## config.mk

```make
export PLATFORM = ihp-sg13g2
export DESIGN_NAME = ldw_mem
export DESIGN_NICKNAME = d
export VERILOG_FILES = /design/src/rtl/ldw_mem.sv
export SDC_FILE = /design/constraint.sdc
export NUM_CORES = 1
export LEC_CHECK = 0
export ABC_AREA = 1
export CAP_MARGIN = 30
export CORE_MARGIN = 30
export CORE_UTILIZATION = 56
export CTS_BUF_LIST = sg13g2_buf_8
export CTS_CLUSTER_DIAMETER = 30
export CTS_CLUSTER_SIZE = 7
export DETAILED_ROUTE_END_ITERATION = 8
export DONT_BUFFER_PORTS = 1
export PLACE_DENSITY = 0.75
export SETUP_SLACK_MARGIN = 0.4
export SLEW_MARGIN = 30
export SYNTH_ARGS = -nofsm -noshare
export SYNTH_HDL_FRONTEND = slang
export SYNTH_SLANG_ARGS = --single-unit
```

## constraint.sdc

```tcl
create_clock -name clk -period 1 [get_ports clk]
set_clock_uncertainty 0.05 [all_clocks]
set_input_delay 0.1 -clock clk [delete_from_list [all_inputs] [get_ports clk]]
set_output_delay 0.1 -clock clk [all_outputs]
set_load 0.01 [all_outputs]
```

## src/rtl/ldw_mem.sv

```systemverilog
// ldw_mem: memory stage of the ldw 5-stage pipeline.
// It holds the EXE/MEM and MEM/WB pipeline latches. It drives a req/ack
// data-memory bus and stalls the pipeline until each load or store is
// acknowledged. It also exposes the MEM-stage and WB-stage values for
// forwarding.
//
// Optional feature macro: LDW_MEM_ALIGN_CHECK_EN. When it is defined, a load
// or store whose word address is misaligned is not issued to memory. The
// access is aborted with merr set and wmo = TIMEOUT_DATA.
//
// Ports:
//   clk, clrn                          clock (rising edge), async active-low reset
//   ewreg, em2reg, ewmem, ern,
//   ealu, eb                           EXE-stage results and control
//   mem_req, mem_we, mem_addr,
//   mem_wdata, mem_rdata, mem_ack      data-memory req/ack bus
//   mstall                             freeze PC, IF/ID, ID/EXE and EXE/MEM
//   mwreg, mm2reg, mrn, malu           MEM-stage values for forwarding
//   wwreg, wm2reg, wrn, walu, wmo      WB-stage values
//   merr                               sticky access error (timeout / misalignment)
module ldw_mem #(
    parameter int unsigned ACK_TIMEOUT  = 16,
    parameter logic [31:0] TIMEOUT_DATA = 32'hDEADBEEF
) (
    input  logic        clk,
    input  logic        clrn,
    input  logic        ewreg,
    input  logic        em2reg,
    input  logic        ewmem,
    input  logic [31:0] ealu,
    input  logic [31:0] eb,
    input  logic [4:0]  ern,
    output logic        mem_req,
    output logic        mem_we,
    output logic [31:0] mem_addr,
    output logic [31:0] mem_wdata,
    input  logic [31:0] mem_rdata,
    input  logic        mem_ack,
    output logic        mstall,
    output logic        mwreg,
    output logic        mm2reg,
    output logic [4:0]  mrn,
    output logic [31:0] malu,
    output logic        wwreg,
    output logic        wm2reg,
    output logic [4:0]  wrn,
    output logic [31:0] walu,
    output logic [31:0] wmo,
    output logic        merr
);

    localparam int unsigned CNT_W = $clog2(ACK_TIMEOUT + 2);

    localparam logic [1:0] IDLE = 2'd0;
    localparam logic [1:0] WAIT = 2'd1;
    localparam logic [1:0] DONE = 2'd2;

    logic             mwmem;
    logic [31:0]      mb;
    logic [1:0]       state;
    logic [1:0]       state_next;
    logic [CNT_W-1:0] cnt;
    logic [CNT_W-1:0] cnt_next;

    logic memop;
    logic misalign;
    logic live;
    logic complete;
    logic timeout_hit;
    logic timeout;

    // An access is live while a memop sits in MEM and has not been aborted.
    always_comb begin
        memop = mm2reg | mwmem;
`ifdef LDW_MEM_ALIGN_CHECK_EN
        misalign = memop & (malu[1:0] != 2'b00);
`else
        misalign = 1'b0;
`endif
        live     = memop & (state != DONE) & ~misalign;
        complete = live & mem_ack;
    end

    // Bus and stall outputs are combinational so that a same-cycle ack costs no stall.
    always_comb begin
        mem_req   = live;
        mem_we    = mwmem;
        mem_addr  = malu;
        mem_wdata = mb;
        mstall    = live & ~mem_ack;
    end

    // The IDLE cycle counts as the first stalled cycle. The abort therefore
    // fires in the WAIT cycle in which cnt+1 reaches ACK_TIMEOUT-1. That gives
    // ACK_TIMEOUT stalled cycles in total.
    always_comb begin
        timeout_hit = (ACK_TIMEOUT != 0) &&
                      ((32'(cnt) + 32'd1) >= (32'(ACK_TIMEOUT) - 32'd1));
        timeout     = (state == WAIT) & ~mem_ack & timeout_hit;
    end

    // Access FSM state register.
    always_ff @(posedge clk or negedge clrn) begin
        if (!clrn) begin
            state <= IDLE;
            cnt   <= '0;
        end else begin
            state <= state_next;
            cnt   <= cnt_next;
        end
    end

    // Access FSM next-state logic.
    always_comb begin
        state_next = state;
        cnt_next   = cnt;
        case (state)
            IDLE: begin
                if (live & ~mem_ack) begin
                    state_next = WAIT;
                    cnt_next   = '0;
                end
            end
            WAIT: begin
                if (mem_ack) begin
                    state_next = IDLE;
                end else if (timeout_hit) begin
                    state_next = DONE;
                end else begin
                    cnt_next = cnt + CNT_W'(1);
                end
            end
            DONE: begin
                state_next = IDLE;
            end
            default: begin
                state_next = IDLE;
            end
        endcase
    end

    // EXE/MEM latch: frozen while the current access is stalled.
    always_ff @(posedge clk or negedge clrn) begin
        if (!clrn) begin
            mwreg  <= 1'b0;
            mm2reg <= 1'b0;
            mwmem  <= 1'b0;
            mrn    <= 5'd0;
            malu   <= 32'd0;
            mb     <= 32'd0;
        end else if (!mstall) begin
            mwreg  <= ewreg;
            mm2reg <= em2reg;
            mwmem  <= ewmem;
            mrn    <= ern;
            malu   <= ealu;
            mb     <= eb;
        end
    end

    // MEM/WB latch: a bubble (wwreg = 0) enters while stalled.
    always_ff @(posedge clk or negedge clrn) begin
        if (!clrn) begin
            wwreg  <= 1'b0;
            wm2reg <= 1'b0;
            wrn    <= 5'd0;
            walu   <= 32'd0;
        end else if (mstall) begin
            wwreg  <= 1'b0;
        end else begin
            wwreg  <= mwreg;
            wm2reg <= mm2reg;
            wrn    <= mrn;
            walu   <= malu;
        end
    end

    // Load data and the sticky error flag. Aborted accesses return TIMEOUT_DATA.
    always_ff @(posedge clk or negedge clrn) begin
        if (!clrn) begin
            wmo  <= 32'd0;
            merr <= 1'b0;
        end else begin
            if (complete & mm2reg) begin
                wmo <= mem_rdata;
            end else if (timeout | misalign) begin
                wmo <= TIMEOUT_DATA;
            end
            if (timeout | misalign) begin
                merr <= 1'b1;
            end
        end
    end

endmodule
```

Yosys cells after proc, flatten, opt, wreduce, memory -nomap -nowiden:

Index checks and enable logic that the tools add are counted.

* reduce and logical (&&, ||, !) cells: 5
* bitwise gates (word level): 8
* add/sub/neg operators: 2
* equality and inequality tests: 6
* magnitude comparators: 1
* multiplexer cells: 11

Operator list (number)
* 2-to-1 mux 32 bit: 2
* 2-to-1 mux 5 bit: 3
* one-hot mux 5 bit (2 select lines): 1
* inequality test 2 bit (second input constant): 4
* adder 5 x 1 -> 6 bit (second input constant): 1
* bitwise AND 1 bit: 6
* greater-or-equal comparator 6 x 4 -> 1 bit (second input constant): 1
* 2-to-1 mux 2 bit: 3
* adder 5 x 1 -> 5 bit (second input constant): 1
* one-hot mux 2 bit (2 select lines): 1
* AND reduction 4 bit: 1
* nonzero test 2 bit: 2
* inequality test 3 bit (second input constant): 1
* equality test 2 x 1 -> 1 bit (second input constant): 1
* zero test 2 bit: 1
* AND reduction 2 bit: 1
* 2-to-1 mux 1 bit: 1
* NOT 1 bit: 1
* bitwise OR 1 bit: 1

* output and inout port bits: 178
* logic and storage cells: 47
* input bits: 107
* bits in registers: 151

Logic depth before layout (Yosys ltp):

Gate-level depths: netlist of the first run.

* depth in word-level cells: 5
* mapped depth: 9
* gate-level depth less buffers: 6

Worst setup path after synthesis of the first run:

Ideal clock, no wire load.

* kind: reg2reg
* start: register mm2reg
* end: register walu[27]
* arrival time: 787 ps
* slack: 41 ps
* stages on the path, launching flop included: 10
* cell sequence: dfrbpq_1 inv_4 nand2_2 and2_2 nand2_2 buf_8 buf_16 buf_16 nor2_1 a21oi_1

* cells in the longest elaborated chain, start to end: 3

RTL lines
* start: declaration: RTL line 41 `output logic mm2reg,`
* start signal: assignment: RTL line 153 `mm2reg <= em2reg;`
* bitwise OR 1 bit: RTL line 74 `memop = mm2reg | mwmem;`
* bitwise AND 1 bit: RTL line 80 `live = memop & (state != DONE) & ~misalign;`
* named net mem_req: RTL line 33 `output logic mem_req,`
* bitwise AND 1 bit: RTL line 90 `mstall = live & ~mem_ack;`
* end signal: assignment: RTL line 174 `walu <= malu;`
* end: declaration: RTL line 47 `output logic [31:0] walu,`

The timed path passes the listed nets, and every way through them passes these cells.
A chain may end at the register's enable or synchronous reset.

Worst setup path in the final report of the first run:

* start: register mm2reg
* end: register cnt[4]

* cells in the longest elaborated chain, start to end: 5

RTL lines
* bitwise OR 1 bit: RTL line 74
* bitwise AND 1 bit: RTL line 80
* bitwise AND 1 bit: RTL line 119 `if (live & ~mem_ack) begin`
* inequality test 2 bit (no line)
* AND reduction 4 bit (no line)
* end signal: assignment: RTL line 109 `cnt <= cnt_next;`
* end: declaration: RTL line 62 `logic [CNT_W-1:0] cnt;`

Every way passes these cells.

==> results of run 1 <==
per-layer routing:
metal,track usage [%],up-vias
Metal1,-,2482
Metal3,14.18,185
Metal5,0,-
Metal2,24.56,2544
Metal4,0.1663,2
cell families after synthesis:
kind of cell,Yosys count
flops,151
compound gates,111
buf+inv,147
simple gates,246
what timing repair did:
item | 4_1_cts | 5_1_grt
endpoints found under the hold margin | 134 | 41
resized for setup | 55 | 174
pin swaps | 6 | 5
cloned | 0 | 0
setup buffers | 14 | 4
endpoints found under the setup margin | 329 | 329
final timing paths:
| path | startpoint | to | slack, ns |
|---|---|---|---|
| hold reg to reg | cnt[4] | cnt[4] | 0.25 |
| max in group asynchronous | clrn | walu[1] | 0.91 |
| hold / removal | clrn | wrn[3] | -0.13 |
| min in group clk | mem_ack | state[1] | -0.03 |
| setup reg to reg | mm2reg | cnt[4] | -0.14 |
| setup / recovery | mm2reg | cnt[4] | -0.14 |
registers in the layout, summed over array words and instances (netlist names):
signal,count
mem_we,1
merr,1
wm2reg,1
mm2reg,1
malu,32
state,2
cnt,5
mrn,5
wwreg,1
wrn,5
walu,32
wmo,32
mwreg,1
mem_wdata,32
cell usage after synthesis, types with 6 or more instances:
cell type	count
dfrbpq_1	151
nor2_1	108
nand2_1	100
inv_1	78
o21ai_1	73
a21oi_1	38
buf_1	35
buf_8	14
nand3_1	14
buf_16	11
nor2_2	10
nand2_2	6
cell type report:
cell class	count	area (µm²)
Clock inverter	11	59.88
Timing Repair Buffer	194	3012
Sequential cell	151	7662
Inverter	81	484.4
Fill cell	798	5472
Multi-Input combinational cell	357	3045
Clock buffer	49	1156
power by group through the flow:
stage / registers [mW] / logic [mW] / clock network, mW
after CTS: 10.8 / 1.76 / 5.53
after global routing: 11.1 / 2.24 / 5.86
final: 11.0 / 2.04 / 5.55
after floorplan: 10.3 / 1.39 / 0
after detailed placement: 10.8 / 1.35 / 0
after global placement: 10.8 / 1.26 / 0
per-stage QoR:
stage	worst slack, ns	utilization, %	hold WS, ns	instance area, µm²
floorplan	0.07981	-	0.1427	12040
global placement	0.0003977	55.61	0.1466	11620
detailed placement	-0.05188	55.61	0.1543	11620
CTS	-0.1540	71.28	-0.08953	14890
global route	-0.2219	73.81	-0.1130	15420
finish	-0.1425	73.81	-0.1341	15420
==> flow_metrics.env, run 1 <==
export IMPL_finalNonFillerCells=843
export IMPL_period_needed_ns=1.143
export IMPL_yosysSeqAreaShare_pct=62.19
export IMPL_yosysTopAreaCell="dfrbpq_1"
export IMPL_io_buffers=0
export IMPL_power_mw=18.59
export IMPL_path_clk_slew_ns=0.03
export IMPL_rows=38
export IMPL_status="finished with violations"
export IMPL_cp_slowest_stage_delay_ns=0.19
export IMPL_p_clk_share_pct=29.8
export IMPL_dpl_hpwl_mm=20.23
export IMPL_gr_total_overflow=0
export IMPL_tightest_slew_ns=0.1567
export IMPL_cp_buffers_inverters=7
export IMPL_p_sw_mw=4.015
export IMPL_tns_ns=-6.589
export IMPL_drive_gt1_share_pct=38.32
export IMPL_grt_pass1_wl_mm=43.25
export IMPL_postLayoutSetupSlackWorst_ns=-0.1425
export IMPL_synthSimpleGateAreaFrac_pct=15.92
export IMPL_initial_core_util_pct=56.94
export IMPL_synth_top_area_share_pct=62.19
export IMPL_path_common_cell="buf_1"
export IMPL_final_cell_mix="dfrbpq_2, dlygate4sd3_1, nand2_1"
export IMPL_postRouteAntennaNets=0
export IMPL_cts_sinks=151
export IMPL_period_share_pct=114.3
export IMPL_hold_violations=152
export IMPL_drt_initial_drc_count=367
export IMPL_hold_buffers=104
export IMPL_grt_setup_unrepaired="true"
export IMPL_chipHeight_um=205.7
export IMPL_fmax_ghz=0.8753
export IMPL_track_usage_pct=9.443
export IMPL_synthMuxAreaShare_pct=0
export IMPL_wl_metal2_mm=17.53
export IMPL_num_antenna_cells=0
export IMPL_taps=0
export IMPL_reg2reg_depth=11
export IMPL_cp_top_family="buffers and inverters"
export IMPL_netlist_area_um2=11900
export IMPL_hp_class="input port to async pin"
export IMPL_place_inst=661
export IMPL_synth_xor_area_share_pct=0
export IMPL_synth_comb_area_leader="simple AND/OR/NAND/NOR gates"
export IMPL_highest_layer="Metal5"
export IMPL_critPathCaptureType="register"
export IMPL_cp_cell_sequence="inv_4 -> nand2_2 -> buf_1 -> buf_1 -> buf_1 -> buf_1 -> buf_2 -> nand4_1 -> nand2_2 -> buf_1 -> nor2_1"
export IMPL_power_density_nw_per_um2=1205
export IMPL_wl_per_cell_um=37.62
export IMPL_cts_buffers=49
export IMPL_grt_pass1_vias=5170
export IMPL_cts_max_path_buffers=3
export IMPL_vdd_drop_max_mv=12.91
export IMPL_wl_metal3_mm=12.97
export IMPL_firstDrtPassIters=5
export IMPL_synth_nets=762
export IMPL_core_um2=20890
export IMPL_yosysUniqueCellTypes=22
export IMPL_holdWs_ns=-0.1341
export IMPL_ys_ff_latch=151
export IMPL_cts_root_buf="buf_8"
export IMPL_wirelength_mm=31.72
export IMPL_drc=0
export IMPL_io_pins=285
export IMPL_synth_ff_type="dfrbpq_1"
export IMPL_grt_max_degree=152
export IMPL_antenna_found_initial=0
export IMPL_cts_max_level=5
export IMPL_path_depth=11
export IMPL_violations="negative hold slack, max-fanout violations, negative setup slack"
export IMPL_crit_slowest_cell="dfrbpq_2"
export IMPL_avgViaCountPerCell=6.184
export IMPL_avgSynthCellArea_um2=18.16
export IMPL_synth_compound_area_share_pct=8.466
export IMPL_startpoint_type="register"
export IMPL_switching_share_pct=21.60
export IMPL_worstPathArrival_ns=1.28
export IMPL_fin_nets=941
export IMPL_gp_congestion=0.5911
export IMPL_synthTopCellsByArea="dfrbpq_1, nor2_1, nand2_1"
export IMPL_cp_max_fo=6
export IMPL_dr_wl_metal4_mm=1.208
export IMPL_layout_commonest_cell="dfrbpq_2"
export IMPL_max_cap_violations=0
export IMPL_die_w_um=205.7
export IMPL_dieArea_um2=42330
export IMPL_seqPwrFrac_pct=59.2
export IMPL_slew_viol_final=0
export IMPL_cts_tree="built"
export IMPL_path_class="register to register"
export IMPL_intPower_mw=14.57
export IMPL_pwr_share_comb_pct=11.0
export IMPL_finalSetupViolations=103
export IMPL_clock_latency_ns=0.30
export IMPL_routed_via_count=5213
export IMPL_synth_cells=655
export IMPL_yosys_warnings=1
export IMPL_power_leakage_nw=508.0
export IMPL_required_ns=1.13
export IMPL_drv_fanout=1
export IMPL_slew_headroom_pct=93.75
export IMPL_areaGrowthSynthToFinish_pct=29.62
(Power assumes the default switching activity.)
==> inputs of run 2 (changes only) <==
--- a/config.mk
+++ b/config.mk
@@ -5,7 +5,6 @@
 export SDC_FILE = /design/constraint.sdc
 export NUM_CORES = 1
 export LEC_CHECK = 0
-export ABC_AREA = 1
 export CAP_MARGIN = 30
 export CORE_MARGIN = 30
 export CORE_UTILIZATION = 56
@@ -14,8 +13,9 @@
 export CTS_CLUSTER_SIZE = 7
 export DETAILED_ROUTE_END_ITERATION = 8
 export DONT_BUFFER_PORTS = 1
-export PLACE_DENSITY = 0.75
+export PLACE_DENSITY = 0.76
 export SETUP_SLACK_MARGIN = 0.4
+export SKIP_CTS_REPAIR_TIMING = 1
 export SLEW_MARGIN = 30
 export SYNTH_ARGS = -nofsm -noshare
 export SYNTH_HDL_FRONTEND = slang
==> flow_metrics.env, run 2 <==
export IMPL_path_class="register to register"
export IMPL_final_area_um2=15110
export IMPL_fmax_ghz=0.8698
export IMPL_taps=0
export IMPL_layout_commonest_cell="dfrbpq_2"
export IMPL_ys_ff_latch=151
export IMPL_clock_latency_ns=0.30
export IMPL_tightest_slew_ns=0.2179
export IMPL_wirelength_mm=29.60
export IMPL_period_needed_ns=1.150
export IMPL_firstDrtPassIters=4
export IMPL_fin_nets=723
export IMPL_io_pins=285
export IMPL_power_density_nw_per_um2=1187
export IMPL_gp_congestion=0.5957
export IMPL_yosys_warnings=1
export IMPL_status="finished with violations"
export IMPL_required_ns=1.12
export IMPL_drv_fanout=1
export IMPL_synth_cells=441
export IMPL_grt_setup_unrepaired="true"
export IMPL_grt_pass1_vias=3606
export IMPL_die_w_um=200.2
export IMPL_avgViaCountPerCell=6.657
export IMPL_track_usage_pct=7.595
export IMPL_slew_viol_final=0
export IMPL_drt_initial_drc_count=324
export IMPL_worstPathArrival_ns=1.27
export IMPL_slew_headroom_pct=91.31
export IMPL_dieArea_um2=40090
export IMPL_rows=37
export IMPL_cts_max_level=5
export IMPL_antenna_found_initial=0
export IMPL_cts_max_path_buffers=3
export IMPL_grt_max_degree=152
export IMPL_drc=0
export IMPL_cts_buffers=49
export IMPL_synth_top_area_share_pct=67.18
export IMPL_avgSynthCellArea_um2=24.97
export IMPL_num_antenna_cells=0
export IMPL_max_cap_violations=0
export IMPL_placed_area_um2=11090
export IMPL_routed_via_count=4154
export IMPL_violations="negative hold slack, max-fanout violations, negative setup slack"
export IMPL_place_inst=435
export IMPL_holdWs_ns=-0.1297
export IMPL_cp_max_fo=8
export IMPL_yosysMostFrequentCell="dfrbpq_1"
export IMPL_synthTopCellsByCount="dfrbpq_1, mux2_1, inv_1"
export IMPL_synth_ff_type="dfrbpq_1"
export IMPL_yosysTopAreaCell="dfrbpq_1"
export IMPL_synthTopCellsByArea="dfrbpq_1, mux2_1, inv_1"
export IMPL_io_buffers=0
export IMPL_startpoint_type="register"
export IMPL_cts_sinks=151
export IMPL_power_leakage_nw=469.3
export IMPL_initial_core_util_pct=56.37
export IMPL_chipHeight_um=200.2
export IMPL_postLayoutSetupSlackWorst_ns=-0.1497
export IMPL_core_um2=19540
export IMPL_cts_tree="built"
export IMPL_hold_violations=100
export IMPL_finalNonFillerCells=624
export IMPL_grt_pass1_wl_mm=32.13
export IMPL_areaGrowthSynthToFinish_pct=37.22
export IMPL_path_clk_slew_ns=0.03
export IMPL_cts_root_buf="buf_8"
export IMPL_netlist_area_um2=11010
export IMPL_gr_total_overflow=0
export IMPL_yosysUniqueCellTypes=24
export IMPL_wl_per_cell_um=47.43
export IMPL_period_share_pct=115.0
export IMPL_yosysSeqAreaShare_pct=67.18
export IMPL_drive_gt1_share_pct=41.83
export IMPL_vdd_drop_max_mv=7.854
export IMPL_dpl_hpwl_mm=18.48
export IMPL_final_cell_mix="dfrbpq_2, mux2_1, dlygate4sd3_1"
export IMPL_finalSetupViolations=115
export IMPL_synth_nets=548
export IMPL_hp_class="input port to async pin"
export IMPL_critPathCaptureType="register"
export IMPL_postRouteAntennaNets=0
==> run 2: where the power goes <==
part           internal (mW)  switching (mW)
clock                   3.61            1.96
combinational           1.21           0.620
sequential              9.61           0.927
==> run 2: final cells by class <==
class	count	area (µm²)
timing repair buffer	174	3130
clock inverter	10	54.43
clock buffer	49	1156
inverter	54	293.9
sequential	151	7664
multi-input combinational	186	2812
fill	597	4425
==> run 2: cells by family (layout without fill, tap and decap cells) <==
logic type             Yosys count  in the layout  synth area share [%]
DFF                            151            151                 67.18
and+or+nand+nor                 33             33                 2.818
buffers and inverters          104            287                 7.663
muxes                          108            108                 17.80
AOI/OAI and AO/OA               45             45                 4.539
==> run 2: per-layer routing <==
layer   part of all wire, %  GRT usage (%)  wire length (µm)
Metal5                    0              0                 0
Metal4                  3.5         0.1784              1025
Metal3                   42          12.78             12450
Metal2                   54          17.97             16120
==> run 2: critical path, cell delays in order (launching register included) <==
cell and delay (ns):
dfrbpq_1 0.18, nor2b_2 0.09, nor3_2 0.09, buf_8 0.12, buf_8 0.08, buf_16 0.07
buf_8 0.07, buf_8 0.08, mux2_1 0.18
==> run 2: path summary, 6_finish.rpt <==
check	end	cells past startpoint	from	slack (ns)
hold / removal	mem_wdata[4]	0	clrn	-0.13
max in group asynchronous	walu[2]	0	clrn	0.86
min in group clk	cnt[4]	2	mem_ack	-0.09
setup / recovery	mem_wdata[21]	8	state[1]	-0.15
hold reg to reg	wwreg	1	mwreg	0.26
setup reg to reg	mem_wdata[21]	8	state[1]	-0.15
==> run 2: stage by stage <==
stage	setup WS, ns	TNS [ns]	utilization [%]	power [mW]
6_report	-0.1497	-7.473	77.35	17.94
3_3_place_gp	-0.004418	-0.01186	56.71	11.42
3_5_place_dp	-0.2495	-2.679	56.75	11.49
4_1_cts	-0.2446	-2.712	62.94	16.96
5_1_grt	-0.1972	-12.40	77.35	18.49
2_1_floorplan	0.07060	0	-	10.98
==> inputs of run 3 (changes only) <==
--- a/config.mk
+++ b/config.mk
@@ -13,7 +13,7 @@
 export CTS_CLUSTER_SIZE = 7
 export DETAILED_ROUTE_END_ITERATION = 8
 export DONT_BUFFER_PORTS = 1
-export PLACE_DENSITY = 0.76
+export PLACE_DENSITY = 0.79
 export SETUP_SLACK_MARGIN = 0.4
 export SKIP_CTS_REPAIR_TIMING = 1
 export SLEW_MARGIN = 30
==> constraint.sdc (replaced) <==
create_clock -name clk -period 1.03 [get_ports clk]
set_clock_uncertainty 0.05 [all_clocks]
set_input_delay 0.103 -clock clk [delete_from_list [all_inputs] [get_ports clk]]
set_output_delay 0.103 -clock clk [all_outputs]
set_load 0.01 [all_outputs]
==> flow_metrics.env, run 3 (synthesis gave the netlist of run 2 again) <==
export IMPL_final_cell_mix="dfrbpq_2, mux2_1, dlygate4sd3_1"
export IMPL_cp_max_fo=8
export IMPL_antenna_found_initial=0
export IMPL_finalNonFillerCells=633
export IMPL_avgViaCountPerCell=6.485
export IMPL_fmax_ghz=0.8803
export IMPL_cts_sinks=151
export IMPL_track_usage_pct=7.872
export IMPL_firstDrtPassIters=4
export IMPL_core_um2=19540
export IMPL_period_needed_ns=1.136
export IMPL_chipHeight_um=200.2
export IMPL_placed_area_um2=10980
export IMPL_grt_pass1_wl_mm=33.16
export IMPL_clock_latency_ns=0.30
export IMPL_cp_slowest_stage_delay_ns=0.18
export IMPL_slew_headroom_pct=94.03
export IMPL_io_pins=285
export IMPL_violations="negative hold slack, max-fanout violations, negative setup slack"
export IMPL_fin_nets=732
export IMPL_hold_violations=156
export IMPL_drc=0
export IMPL_dieArea_um2=40090
export IMPL_n_fill_cell=598
export IMPL_rows=37
export IMPL_die_w_um=200.2
export IMPL_io_buffers=0
export IMPL_cts_tree="built"
export IMPL_max_cap_violations=0
export IMPL_path_class="register to register"
export IMPL_wl_per_cell_um=46.09
export IMPL_final_area_um2=14900
export IMPL_power_mw=17.28
export IMPL_path_clk_slew_ns=0.03
export IMPL_cts_max_path_buffers=3
export IMPL_taps=0
export IMPL_postLayoutSetupSlackWorst_ns=-0.1060
export IMPL_power_density_nw_per_um2=1159
export IMPL_slew_viol_final=0
export IMPL_path_common_cell="buf_8"
export IMPL_finalSetupViolations=134
export IMPL_postRouteAntennaNets=0
export IMPL_tightest_slew_ns=0.1496
export IMPL_cts_max_level=5
export IMPL_initial_core_util_pct=56.37
export IMPL_drive_gt1_share_pct=39.81
export IMPL_utilization_pct=76.29
export IMPL_period_share_pct=110.3
export IMPL_areaGrowthSynthToFinish_pct=35.34
export IMPL_place_inst=432
export IMPL_holdWs_ns=-0.1287
export IMPL_gp_congestion=0.6006
export IMPL_dpl_hpwl_mm=18.62
export IMPL_layout_commonest_cell="dfrbpq_2"
export IMPL_cp_buffers_inverters=4
export IMPL_required_ns=1.15
export IMPL_num_antenna_cells=0
export IMPL_cts_buffers=49
export IMPL_drt_initial_drc_count=285
export IMPL_power_leakage_nw=476.9
export IMPL_startpoint_type="register"
export IMPL_grt_max_degree=152
export IMPL_grt_setup_unrepaired="true"
export IMPL_cp_cell_sequence="nor2b_2 -> nor3_2 -> buf_8 -> buf_2 -> buf_8 -> buf_8 -> mux2_1"
export IMPL_routed_via_count=4105
export IMPL_crit_slowest_cell="mux2_1"
export IMPL_status="finished with violations"
export IMPL_gr_total_overflow=0
export IMPL_vdd_drop_max_mv=11.47
export IMPL_cp_top_family="buffers and inverters"
export IMPL_drv_fanout=1
export IMPL_grt_pass1_vias=3650
export IMPL_tns_ns=-8.071
export IMPL_cts_root_buf="buf_8"
export IMPL_wirelength_mm=29.18
export IMPL_critPathCaptureType="register"
export IMPL_worstPathArrival_ns=1.26
export IMPL_hp_class="input port to async pin"
==> run 3: final cells by class <==
cell class	count	area, µm²	area share (%)
flip-flops and latches	151	7657	51.38
repair buffers	183	2928	19.65
inverters	54	293.9	1.972
clock buffers	49	1156	7.755
multi-input cells	186	2814	18.88
clock inverters	10	54.43	0.3652
==> run 3: worst paths after layout <==
| path | slack, ns | cells past startpoint | startpoint | end |
|---|---|---|---|---|
| max in group asynchronous | 0.97 | 0 | clrn | mrn[0] |
| setup / recovery | -0.11 | 7 | state[1] | malu[25] |
| setup reg to reg | -0.11 | 7 | state[1] | malu[25] |
| hold reg to reg | 0.26 | 1 | mwreg | wwreg |
| min in group clk | -0.09 | 2 | mem_ack | state[1] |
| hold / removal | -0.13 | 0 | clrn | mem_wdata[9] |
==> run 3: routing by layer <==
metal   vias up  track usage [%]  wire, µm  share of wire (%)
Metal5        -                0         0                  0
Metal4        0           0.3346       904                3.1
Metal3      139            13.01     12390                 42
Metal2     2014            18.78     15880                 54
Metal1     1952                -         -                  -
==> run 3: report_power, final <==
group | total (mW) | switching [mW] | internal, mW
registers | 10.3 | 0.925 | 9.33
logic | 1.66 | 0.576 | 1.08
clock network | 5.37 | 1.86 | 3.51
==> run 3: per-stage QoR <==
stage          setup WS (ns)  hold WS [ns]
2_1_floorplan         0.1006        0.1500
3_3_place_gp        -0.08721        0.1641
3_5_place_dp         -0.1106        0.1684
4_1_cts              -0.2037       -0.1483
5_1_grt              -0.1650       -0.1013
6_report             -0.1060       -0.1287
